<file path="config.mk">
export PLATFORM = ihp-sg13g2
export DESIGN_NAME = score_flash_seq
export DESIGN_NICKNAME = d
export VERILOG_FILES = /design/src/rtl/score_flash_seq.sv
export SDC_FILE = /design/constraint.sdc
export NUM_CORES = 1
export LEC_CHECK = 0
export CAP_MARGIN = 10
export CORE_AREA = 18 18 81 84
export DETAILED_ROUTE_END_ITERATION = 16
export DIE_AREA = 0 0 99 102
export DONT_BUFFER_PORTS = 1
export GPL_TIMING_DRIVEN = 0
export RECOVER_POWER = 25
export SYNTH_ARGS = -nofsm -noshare
export SYNTH_HDL_FRONTEND = slang
export SYNTH_SLANG_ARGS = --single-unit
</file>
<file path="constraint.sdc">
create_clock -name CLK_50MHZ -period 1.9 [get_ports CLK_50MHZ]
set_input_delay 0.285 -clock CLK_50MHZ [delete_from_list [all_inputs] [get_ports CLK_50MHZ]]
set_output_delay 0.285 -clock CLK_50MHZ [all_outputs]
set_load 0.02 [all_outputs]
</file>
<file path="src/rtl/score_flash_seq.sv">
// Flash sequencer for the seven-segment display path: blanks the selected digits
// off/on FLASHES times, pacing each phase with an external FlashTimer.
module score_flash_seq #(
    parameter int FLASHES = 3,
    parameter int DIGITS  = 4
) (
    input  logic              CLK_50MHZ,
    input  logic              RST,
    input  logic              trigger,
    input  logic [DIGITS-1:0] digit_mask,
    output logic              timer_start,
    input  logic              timer_done,
    output logic [DIGITS-1:0] blank,
    output logic              busy
);

    typedef enum logic [2:0] {
        ST_IDLE,
        ST_OFF_START,
        ST_OFF_WAIT,
        ST_ON_START,
        ST_ON_WAIT
    } state_e;

    localparam logic [3:0] LAST_FLASH = 4'(FLASHES - 1);

    state_e            state_q, state_d;
    logic [DIGITS-1:0] mask_q, mask_d;
    logic [3:0]        flash_cnt_q, flash_cnt_d;
    logic              pend_q, pend_d;
    logic [DIGITS-1:0] pend_mask_q, pend_mask_d;
    logic              timer_start_q, timer_start_d;
    logic [DIGITS-1:0] blank_q, blank_d;
    logic              busy_q, busy_d;
    logic              trig_ok;

    always_comb begin
        // NOTE: every signal gets a default before the case so no path leaves it unassigned (no latches).
        state_d     = state_q;
        mask_d      = mask_q;
        flash_cnt_d = flash_cnt_q;
        pend_d      = pend_q;
        pend_mask_d = pend_mask_q;
        trig_ok     = trigger && (digit_mask != '0);

        // A retrigger while busy only queues; the last one wins.
        if (state_q != ST_IDLE && trig_ok) begin
            pend_d      = 1'b1;
            pend_mask_d = digit_mask;
        end

        unique case (state_q)
            ST_IDLE: begin
                if (trig_ok) begin
                    mask_d      = digit_mask;
                    flash_cnt_d = '0;
                    state_d     = ST_OFF_START;
                end
            end
            ST_OFF_START: state_d = ST_OFF_WAIT;
            ST_OFF_WAIT: begin
                if (timer_done) state_d = ST_ON_START;
            end
            ST_ON_START: state_d = ST_ON_WAIT;
            ST_ON_WAIT: begin
                if (timer_done) begin
                    if (flash_cnt_q < LAST_FLASH) begin
                        flash_cnt_d = flash_cnt_q + 4'd1;
                        state_d     = ST_OFF_START;
                    end else if (pend_d) begin
                        // pend_d already folds in a trigger arriving on this very cycle.
                        mask_d      = pend_mask_d;
                        pend_d      = 1'b0;
                        flash_cnt_d = '0;
                        state_d     = ST_OFF_START;
                    end else begin
                        state_d = ST_IDLE;
                    end
                end
            end
            default: state_d = ST_IDLE;
        endcase

        // Outputs are derived from the next state so they can be registered with no lag.
        timer_start_d = (state_d == ST_OFF_START) || (state_d == ST_ON_START);
        blank_d       = ((state_d == ST_OFF_START) || (state_d == ST_OFF_WAIT)) ? mask_d : '0;
        busy_d        = (state_d != ST_IDLE);
    end

    always_ff @(posedge CLK_50MHZ or negedge RST) begin
        if (!RST) begin
            state_q       <= ST_IDLE;
            mask_q        <= '0;
            flash_cnt_q   <= '0;
            pend_q        <= 1'b0;
            pend_mask_q   <= '0;
            timer_start_q <= 1'b0;
            blank_q       <= '0;
            busy_q        <= 1'b0;
        end else begin
            // NOTE: non-blocking assignments so every flop samples the pre-edge values.
            state_q       <= state_d;
            mask_q        <= mask_d;
            flash_cnt_q   <= flash_cnt_d;
            pend_q        <= pend_d;
            pend_mask_q   <= pend_mask_d;
            timer_start_q <= timer_start_d;
            blank_q       <= blank_d;
            busy_q        <= busy_d;
        end
    end

    assign timer_start = timer_start_q;
    assign blank       = blank_q;
    assign busy        = busy_q;

endmodule

</file>
==> results of run 1 <==
==> routing by layer <==
metal   vias up  part of all wire [%]  wire (microns)  global-route usage (%)
Metal1      349                     -               -                       -
Metal2      301                    58            1370                    9.83
Metal3        2                    42             983                    5.50
Metal4        0                  0.30               7                       0
Metal5        -                     0               0                       0
==> how the worst min path moves through the flow <==
| stage | start | endpoint | depth (start not counted) |
|---|---|---|---|
| finish | RST | flash_cnt_q[0]$_DFFE_PN0P_ | 0 |
| global route | RST | flash_cnt_q[0]$_DFFE_PN0P_ | 0 |
| CTS | RST | flash_cnt_q[0]$_DFFE_PN0P_ | 0 |
| detailed placement | mask_q[1]$_DFF_PN0_ | mask_q[1]$_DFF_PN0_ | 2 |
| global placement | mask_q[0]$_DFF_PN0_ | mask_q[0]$_DFF_PN0_ | 2 |
| floorplan | mask_q[0]$_DFF_PN0_ | mask_q[0]$_DFF_PN0_ | 2 |
==> area by class of cell <==
class / count / area share (%)
plain buffers: 1 / 0.851
clock buffers: 5 / 2.66
clock inverters: 1 / 0.319
inverters: 6 / 2.02
multi-input cells: 66 / 39.1
flip-flops and latches: 19 / 54.6
repair buffers: 1 / 0.426
==> state kept, by name, summed over array words and instances, names as in the netlist <==
| register | count |
|---|---|
| blank | 4 |
| mask_q | 4 |
| pend_mask_q | 4 |
| flash_cnt_q | 2 |
| state_q | 2 |
| busy | 1 |
| pend_q | 1 |
| timer_start | 1 |
==> cell usage after synthesis (all sizes together) <==
master / instances / area, sq um
buf: 1 / 14.5
nand2: 12 / 87.1
or2: 1 / 9.07
mux2: 4 / 72.6
a21o: 2 / 25.4
inv: 6 / 34.5
nand2b: 4 / 41.7
nor3: 7 / 63.5
o21ai: 7 / 63.5
nor4: 2 / 43.5
and2: 3 / 27.2
nor2: 6 / 50.8
a221oi: 1 / 14.5
nor2b: 1 / 9.07
a21oi: 6 / 54.4
a22oi: 4 / 43.4
nand4: 1 / 10.9
xnor2: 1 / 14.5
nand3: 4 / 36.3
dfrbpq: 19 / 931
==> stage by stage <==
stage	area (sq um)	std cells	total power, W	hold slack, ns
2_1_floorplan	1650	92	0.00108	0.263
3_3_place_gp	1650	92	0.00114	0.273
3_5_place_dp	1650	93	0.00115	0.277
4_1_cts	1710	99	0.00129	0.184
5_1_grt	1710	99	0.00135	0.164
6_report	1710	99	0.00128	0.182
==> kinds of logic after synthesis <==
logic type	count (synthesis)
AOI/OAI and AO/OA	20
xor gates and xnor gates	1
buffers and inverters	7
DFF	19
muxes	4
and+or+nand+nor	41
==> power by group through the flow <==
| stage | clock network (W) | registers (W) | logic [W] |
|---|---|---|---|
| 5_1_grt | 0.000157 | 0.000875 | 0.000320 |
| 2_1_floorplan | 0 | 0.000852 | 0.000232 |
| 6_report | 0.000139 | 0.000861 | 0.000279 |
| 3_3_place_gp | 0 | 0.000872 | 0.000267 |
| 3_5_place_dp | 0 | 0.000876 | 0.000279 |
| 4_1_cts | 0.000141 | 0.000865 | 0.000282 |
==> critical path, cell delays in order, from the launching register on <==
cell	delay [ns]
dfrbpq_1	0.18
buf_4	0.07
buf_1	0.13
or2_1	0.17
a21oi_1	0.15
and2_1	0.15
a22oi_1	0.10
a21oi_1	0.10
==> cell usage in the layout (no fill, tap or decap), drive strengths merged <==
cell / n
dfrbpq: 19
nand2: 12
o21ai: 7
nor3: 7
inv: 7
buf: 7
a21oi: 6
nor2: 6
a22oi: 4
mux2: 4
nand3: 4
nand2b: 4
and2: 3
nor4: 2
a21o: 2
or2: 1
nor2b: 1
a221oi: 1
nand4: 1
xnor2: 1
==> results.yml, run 1 <==
routing:
  first_pass_iters: 4
  wl_per_cell_microns: 23.9
  drt_iter0_markers: 41
  vias: 652
  via_per_inst: 6.59
  final_antenna_net_count: 0
  drc: 0
  wl_mm: 2.36
floorplan:
  initial_core_util_pct: 41.1
  core.rowCount: 17
  core_area_sq_mm: 0.00401
  die_h_microns: 102
  nWellTaps: 0
  die_area_sq_mm: 0.0101
  die_w_microns: 99
  io_pins: 14
global_route:
  antenna_found_initial: 0
  grt_pass1_wl_mm: 3.94
  grt_pass1_vias: 674
  grt_max_degree: 20
  grt.total_usage_pct: 3.72
  grt.overflow.total: 0
timing:
  drv_fanout: 0
  setup-tns-final_ns: 0
  maxSlewHeadroom_pct: 89.5
  finalCritPeriodShare_pct: 62.4
  worst_pin_slew_ns: 0.262
  fmax_ghz: 0.844
  fin_ws_ns: 0.715
  final_hold_viol_count: 0
  skew_ns: 0.0102
  setup_viol: 0
  min_period_ns: 1.18
  rsz0062_at_grt: "no"
  drv_slew: 0
synthesis:
  synth_comb_area_leader: "simple AND/OR/NAND/NOR gates"
  ys_types: 23
  synth-seq-area-share_pct: 56.5
  syn_inst: 92
  yosysWarnings: 1
  synth_nets: 100
  synthesis.area_sq_mm: 0.00165
  ys_ff_latch: 19
  syn_avg_cell_area_sq_um: 17.9
  synth_compound_area_share_pct: 12.2
  synth-simple-area-share_pct: 23.0
  synth-xor-area-share_pct: 0.881
  muxShareOfSynthArea_pct: 4.41
power_and_ir_drop:
  p_leak_nw: 151
  seqPwrFrac_pct: 67.4
  switchingPower_w: 0.000328
  swShare_pct: 25.6
  pwr-share-comb_pct: 21.8
  power.share.clock_pct: 10.8
  powerDensity_mw_per_mm2: 749
  peakVddDrop_uv: 3150
  p_int_w: 0.000950
final_layout:
  utilization_pct: 42.5
  finalNetCount: 108
  seq_area_sq_um: 931
  insertedDiodeCount: 0
  fillers: 242
  multi_input_area_sq_um: 668
  drive_above_1_share_pct: 12.1
  syn2layout_area_growth_pct: 3.52
worst_setup_path:
  crit_required_ns: 1.96
  worstSetupStartpoint: "state_q[1]$_DFF_PN0_"
  critPathMaxFanout: 8
  rr_worst_depth: 7
  rrSetupSlack_ns: 0.72
  crit_arrival_ns: 1.24
  path_class: "reg -> reg"
  critical_path.endpoint: "blank[0]$_DFF_PN0_"
  r2r-start: "state_q[1]$_DFF_PN0_"
  critPathCaptureType: "register"
  reg2reg_to: "blank[0]$_DFF_PN0_"
  cp-start-kind: "register"
clock_network:
  clk_pin_slew_ns: 0.06
  cts_tree: "built"
  clkLatencyLatePin_ns: 0.19
  cts_max_path_buffers: 2
  clkSinkCount: 19
  htree_levels: 2
  cts_inserted_buffers: 5
  cts_root_buffer: "buf_2"
  hold_buffers: 0
  cts_setup_buffers: 0
  post_cts_resize_count: 0
placed_design:
  place_congestion: 0.440
  numPortBuffers: 0
  hpwl_mm: 1.80
  pre_cts_ws_ns: 0.720
job:
  max_cap_violations: 0
hold_path:
  worst_hold_path_type: "in -> async"
status:
  outcome: "finished, final reports clean"
Power figures use the tool's default switching activity.
==> inputs of run 2 (changes only) <==
==> constraint.sdc (replaced) <==
create_clock -name CLK_50MHZ -period 1.1 [get_ports CLK_50MHZ]
set_input_delay 0.165 -clock CLK_50MHZ [delete_from_list [all_inputs] [get_ports CLK_50MHZ]]
set_output_delay 0.165 -clock CLK_50MHZ [all_outputs]
set_load 0.02 [all_outputs]
==> run 2 against run 1 <==
Sequential share of layout area down 3.6 points. Design area up 8.0%. First-iteration DRC count up 17%. Routed wire length up 5.5%. Non-clock buffer count up 8. Critical path type unchanged.
==> results.yml, run 2 (synthesized netlist as in run 1, its figures left out) <==
global_route:
  antenna_found_initial: 0
  grt.total_usage_pct: 3.81
  grt_max_degree: 20
  grt_pass1_vias: 697
  grt_pass1_wl_mm: 4.05
  grt.overflow.total: 0
timing:
  rsz0062_at_grt: "yes"
  drv_fanout: 0
  setup_viol: 0
  finalCritPeriodShare_pct: 95.1
  drv_slew: 0
  fmax_ghz: 0.956
  maxSlewHeadroom_pct: 93.8
  worst_pin_slew_ns: 0.154
  skew_ns: 0.00937
  final_hold_viol_count: 0
  min_period_ns: 1.05
  setup-tns-final_ns: 0
final_layout:
  drive_above_1_share_pct: 28.0
  fillers: 234
  insertedDiodeCount: 0
  multi_input_area_sq_um: 708
  final_cell_mix: "15 x dfrbpq_1, 8 x buf_2, 7 x o21ai_1, 7 x nand2_1"
  final_cells: 107
  finalNetCount: 116
  seq_area_sq_um: 938
  layout_commonest_cell: "dfrbpq_1"
  syn2layout_area_growth_pct: 11.8
worst_setup_path:
  r2r-start: "timer_start$_DFF_PN0_"
  crit_arrival_ns: 1.11
  rrSetupSlack_ns: 0.05
  worstSetupStartpoint: "timer_start$_DFF_PN0_"
  reg2reg_to: "blank[0]$_DFF_PN0_"
  critical_path.endpoint: "blank[0]$_DFF_PN0_"
  critPathCaptureType: "register"
  path_class: "reg -> reg"
  cp-start-kind: "register"
  critPathMaxFanout: 7
  rr_worst_depth: 6
  crit_required_ns: 1.17
placed_design:
  numPortBuffers: 0
  numPlacedInstances: 93
  hpwl_mm: 1.80
  place_congestion: 0.440
floorplan:
  die_w_microns: 99
  io_pins: 14
  core.rowCount: 17
  die_area_sq_mm: 0.0101
  initial_core_util_pct: 41.1
  core_area_sq_mm: 0.00401
  die_h_microns: 102
  nWellTaps: 0
routing:
  drt_iter0_markers: 48
  vias: 664
  final_antenna_net_count: 0
  wl_per_cell_microns: 23.3
  first_pass_iters: 4
  wl_mm: 2.49
  via_per_inst: 6.21
  drc: 0
clock_network:
  cts_max_path_buffers: 2
  clkLatencyLatePin_ns: 0.19
  cts_root_buffer: "buf_2"
  cts_inserted_buffers: 5
  clkSinkCount: 19
  htree_levels: 2
  clk_pin_slew_ns: 0.06
  cts_tree: "built"
power_and_ir_drop:
  power_w: 0.00239
  powerDensity_mw_per_mm2: 1300
  p_leak_nw: 146
  peakVddDrop_uv: 4480
job:
  max_cap_violations: 0
status:
  outcome: "finished, final reports clean"
hold_path:
  worst_hold_path_type: "in -> async"
==> run 2: cell count changes in the layout (fill, tap and decap cells not counted), moves of 3 or more <==
cell / change
nand2_1: -5
nand2_2: +5
buf_1: +4
dfrbpq_1: -4
dfrbpq_2: +4
buf_2: +3
==> run 2: worst max-delay path, stage by stage (launching register included) <==
cell      delay [ns]
dfrbpq_2        0.25
or2_1           0.17
buf_8           0.09
a21oi_2         0.08
and2_2          0.13
a22oi_1         0.10
a21oi_2         0.09
==> run 2: layout make-up <==
type,count,area share (%)
flip-flops and latches,19,50.9
inverters,6,1.87
repair buffers,10,6.01
clock inverters,1,0.296
multi-input cells,66,38.4
clock buffers,5,2.46
==> run 2: per-layer routing <==
metal	part of all wire [%]	track usage, %	up-vias	routed length (microns)
Metal1	-	-	366	-
Metal5	0	0	-	0
Metal2	60	10.2	298	1500
Metal4	0	0	0	0
Metal3	40	5.54	0	988
==> run 2: through the flow <==
step / instance area (sq um) / worst slack (ns) / hold slack [ns] / utilization (%)
after global routing: 1840 / -0.0168 / 0.0438 / 45.9
after global placement: 1650 / 0.00845 / 0.272 / 41.1
after CTS: 1780 / 0.00186 / 0.0639 / 44.4
after floorplan: 1650 / 0.134 / 0.262 / -
final: 1840 / 0.0542 / 0.0633 / 45.9
after detailed placement: 1650 / -0.0528 / 0.272 / 41.3
==> run 2: worst min-delay path by stage <==
| stage | to | slack (ns) | cells past startpoint |
|---|---|---|---|
| 2_1_floorplan | blank[0]$_DFF_PN0_ | 0.26 | 0 |
| 3_3_place_gp | flash_cnt_q[1]$_DFFE_PN0P_ | 0.27 | 0 |
| 3_5_place_dp | flash_cnt_q[0]$_DFFE_PN0P_ | 0.27 | 0 |
| 4_1_cts | flash_cnt_q[0]$_DFFE_PN0P_ | 0.06 | 0 |
| 5_1_grt | flash_cnt_q[0]$_DFFE_PN0P_ | 0.04 | 0 |
| 6_report | flash_cnt_q[0]$_DFFE_PN0P_ | 0.06 | 0 |
==> run 2: report_power, final <==
group          total [W]  internal [W]  switching (W)
registers        0.00151       0.00134       0.000171
logic           0.000645      0.000339       0.000306
clock network   0.000238     0.0000930       0.000145
total            0.00239       0.00177       0.000623
==> run 2: timing repair <==
action / in CTS / in global routing
gates resized for setup: 6 / 12
pin swaps: 7 / 9
hold buffers: 0 / 0
hold endpoints to repair: 0 / 0
setup buffers: 5 / 4
setup endpoints to repair: 13 / 14
==> inputs of run 3 (changes only) <==
--- a/config.mk
+++ b/config.mk
@@ -5,11 +5,11 @@
 export SDC_FILE = /design/constraint.sdc
 export NUM_CORES = 1
 export LEC_CHECK = 0
+export BUFFER_PORTS_ARGS = -buffer_cell sg13g2_buf_2
 export CAP_MARGIN = 10
 export CORE_AREA = 18 18 81 84
 export DETAILED_ROUTE_END_ITERATION = 16
 export DIE_AREA = 0 0 99 102
-export DONT_BUFFER_PORTS = 1
 export GPL_TIMING_DRIVEN = 0
 export RECOVER_POWER = 25
 export SYNTH_ARGS = -nofsm -noshare
==> run 3 against run 2 <==
Setup slack got worse by 0.0011 ns. Design area is 8.8% higher. Worst hold slack gained 0.11 ns. Clock-buffer cell count unchanged. Largest power group unchanged. Clock power is essentially flat. Largest cell class unchanged.
==> results.yml, run 3 (synthesized netlist as in run 1, its figures left out) <==
worst_setup_path:
  cp_top_family: "simple AND/OR/NAND/NOR gates"
  rrSetupSlack_ns: 0.05
  critPathCaptureType: "register"
  reg2reg_to: "blank[2]$_DFF_PN0_"
  slowest_stage: "dfrbpq_2"
  r2r-start: "timer_start$_DFF_PN0_"
  max_stage_delay_ns: 0.20
  path_buf_inv: 2
  rr_worst_depth: 7
  crit_top_cell: "buf_8"
  crit_arrival_ns: 1.11
  critPathMaxFanout: 8
  worstSetupStartpoint: "timer_start$_DFF_PN0_"
  path_class: "reg -> reg"
  crit_required_ns: 1.16
  cp_cell_sequence: "buf_8, or2_1, buf_8, a21oi_2, and2_2, a22oi_1, a21oi_1"
  cp-start-kind: "register"
placed_design:
  pre_cts_ws_ns: -0.0653
  place_congestion: 0.439
  numPortBuffers: 13
  hpwl_mm: 1.89
  post_dp_cell_area_sq_mm: 0.00180
routing:
  drt_iter0_markers: 61
  vias: 719
  wl_mm: 2.60
  drc: 0
  wl_per_cell_microns: 20.9
  via_per_inst: 5.80
  first_pass_iters: 4
  final_antenna_net_count: 0
final_layout:
  finalNetCount: 133
  seq_area_sq_um: 938
  layout_commonest_cell: "buf_2"
  final_cell_mix: "20 x buf_2, 15 x dfrbpq_1, 9 x buf_1"
  design_area_sq_mm: 0.00200
  multi_input_area_sq_um: 708
  drive_above_1_share_pct: 35.5
  insertedDiodeCount: 0
  fillers: 234
  syn2layout_area_growth_pct: 21.6
floorplan:
  die_w_microns: 99
  io_pins: 14
  core_area_sq_mm: 0.00401
  initial_core_util_pct: 41.1
  nWellTaps: 0
  die_area_sq_mm: 0.0101
  die_h_microns: 102
  core.rowCount: 17
clock_network:
  cts_tree: "built"
  cts_max_path_buffers: 2
  hold_buffers: 0
  clk_pin_slew_ns: 0.06
  clkLatencyLatePin_ns: 0.19
  cts_inserted_buffers: 5
  htree_levels: 2
  clkSinkCount: 19
  cts_root_buffer: "buf_2"
timing:
  drv_slew: 0
  setup_viol: 0
  maxSlewHeadroom_pct: 91.0
  drv_fanout: 0
  finalCritPeriodShare_pct: 95.2
  worst_pin_slew_ns: 0.227
  min_period_ns: 1.05
  fmax_ghz: 0.955
  fin_ws_ns: 0.0532
  final_hold_viol_count: 0
  skew_ns: 0.00793
  setup-tns-final_ns: 0
global_route:
  antenna_found_initial: 0
  grt_pass1_vias: 727
  grt.overflow.total: 0
  grt_max_degree: 9
  grt_pass1_wl_mm: 4.26
  grt.total_usage_pct: 3.99
hold_path:
  hold-path-endpoint: "pend_mask_q[3]$_DFF_PN0_"
  worst_hold_path_type: "in -> reg"
  whs_path_depth: 3
  min-delay-start: "digit_mask[3]"
power_and_ir_drop:
  powerDensity_mw_per_mm2: 1250
  p_leak_nw: 137
  peakVddDrop_uv: 6050
  power_w: 0.00250
job:
  max_cap_violations: 0
status:
  outcome: "finished, final reports clean"
## run 3: cell count changes in the layout (fill, tap and decap cells not counted), sizes merged
cell	change
buf	+17
## run 3: report_power, final
part / switching [W] / internal (W)
combinational: 0.000407 / 0.000421
sequential: 0.0000970 / 0.00134
clock: 0.000143 / 0.0000930
## run 3: how the worst max path moves through the flow
| stage | cells past startpoint | slack [ns] | endpoint |
|---|---|---|---|
| floorplan | 5 | 0.13 | blank[0]$_DFF_PN0_ |
| global placement | 6 | -0.04 | blank[2]$_DFF_PN0_ |
| detailed placement | 6 | -0.07 | blank[0]$_DFF_PN0_ |
| CTS | 7 | 0.0006 | blank[1]$_DFF_PN0_ |
| global route | 7 | -0.008 | blank[1]$_DFF_PN0_ |
| finish | 7 | 0.05 | blank[2]$_DFF_PN0_ |
## run 3: cell type report
type / instances / area share [%]
Inverter: 6 / 1.72
Clock inverter: 1 / 0.272
Timing Repair Buffer: 27 / 13.6
Multi-Input combinational cell: 66 / 35.3
Clock buffer: 5 / 2.26
Sequential cell: 19 / 46.8
## run 3: tightest hold or removal path, cell delays in order
cell     delay, ns
buf_2         0.07
nand2_1       0.04
o21ai_1       0.05
## run 3: per-stage QoR
step                utilization (%)  std cells  hold slack (ns)
global placement               44.0        105            0.274
detailed placement             44.9        110            0.276
finish                         50.0        124            0.172
floorplan                         -         92            0.262
global route                   50.0        124            0.159
CTS                            48.0        121            0.168
## run 3: routing by layer
metal / vias up / global-route usage [%] / routed length, microns
Metal1: 401 / - / -
Metal2: 304 / 10.5 / 1550
Metal3: 14 / 5.72 / 993
Metal4: 0 / 0.235 / 52
Metal5: - / 0 / 0
## run 3: timing repair
| action | 4_1_cts | 5_1_grt |
|---|---|---|
| gates resized for setup | 5 | 17 |
| setup buffers | 5 | 4 |
| gates cloned | 0 | 0 |
| endpoints found under the setup margin | 13 | 14 |
| pin swaps | 7 | 9 |
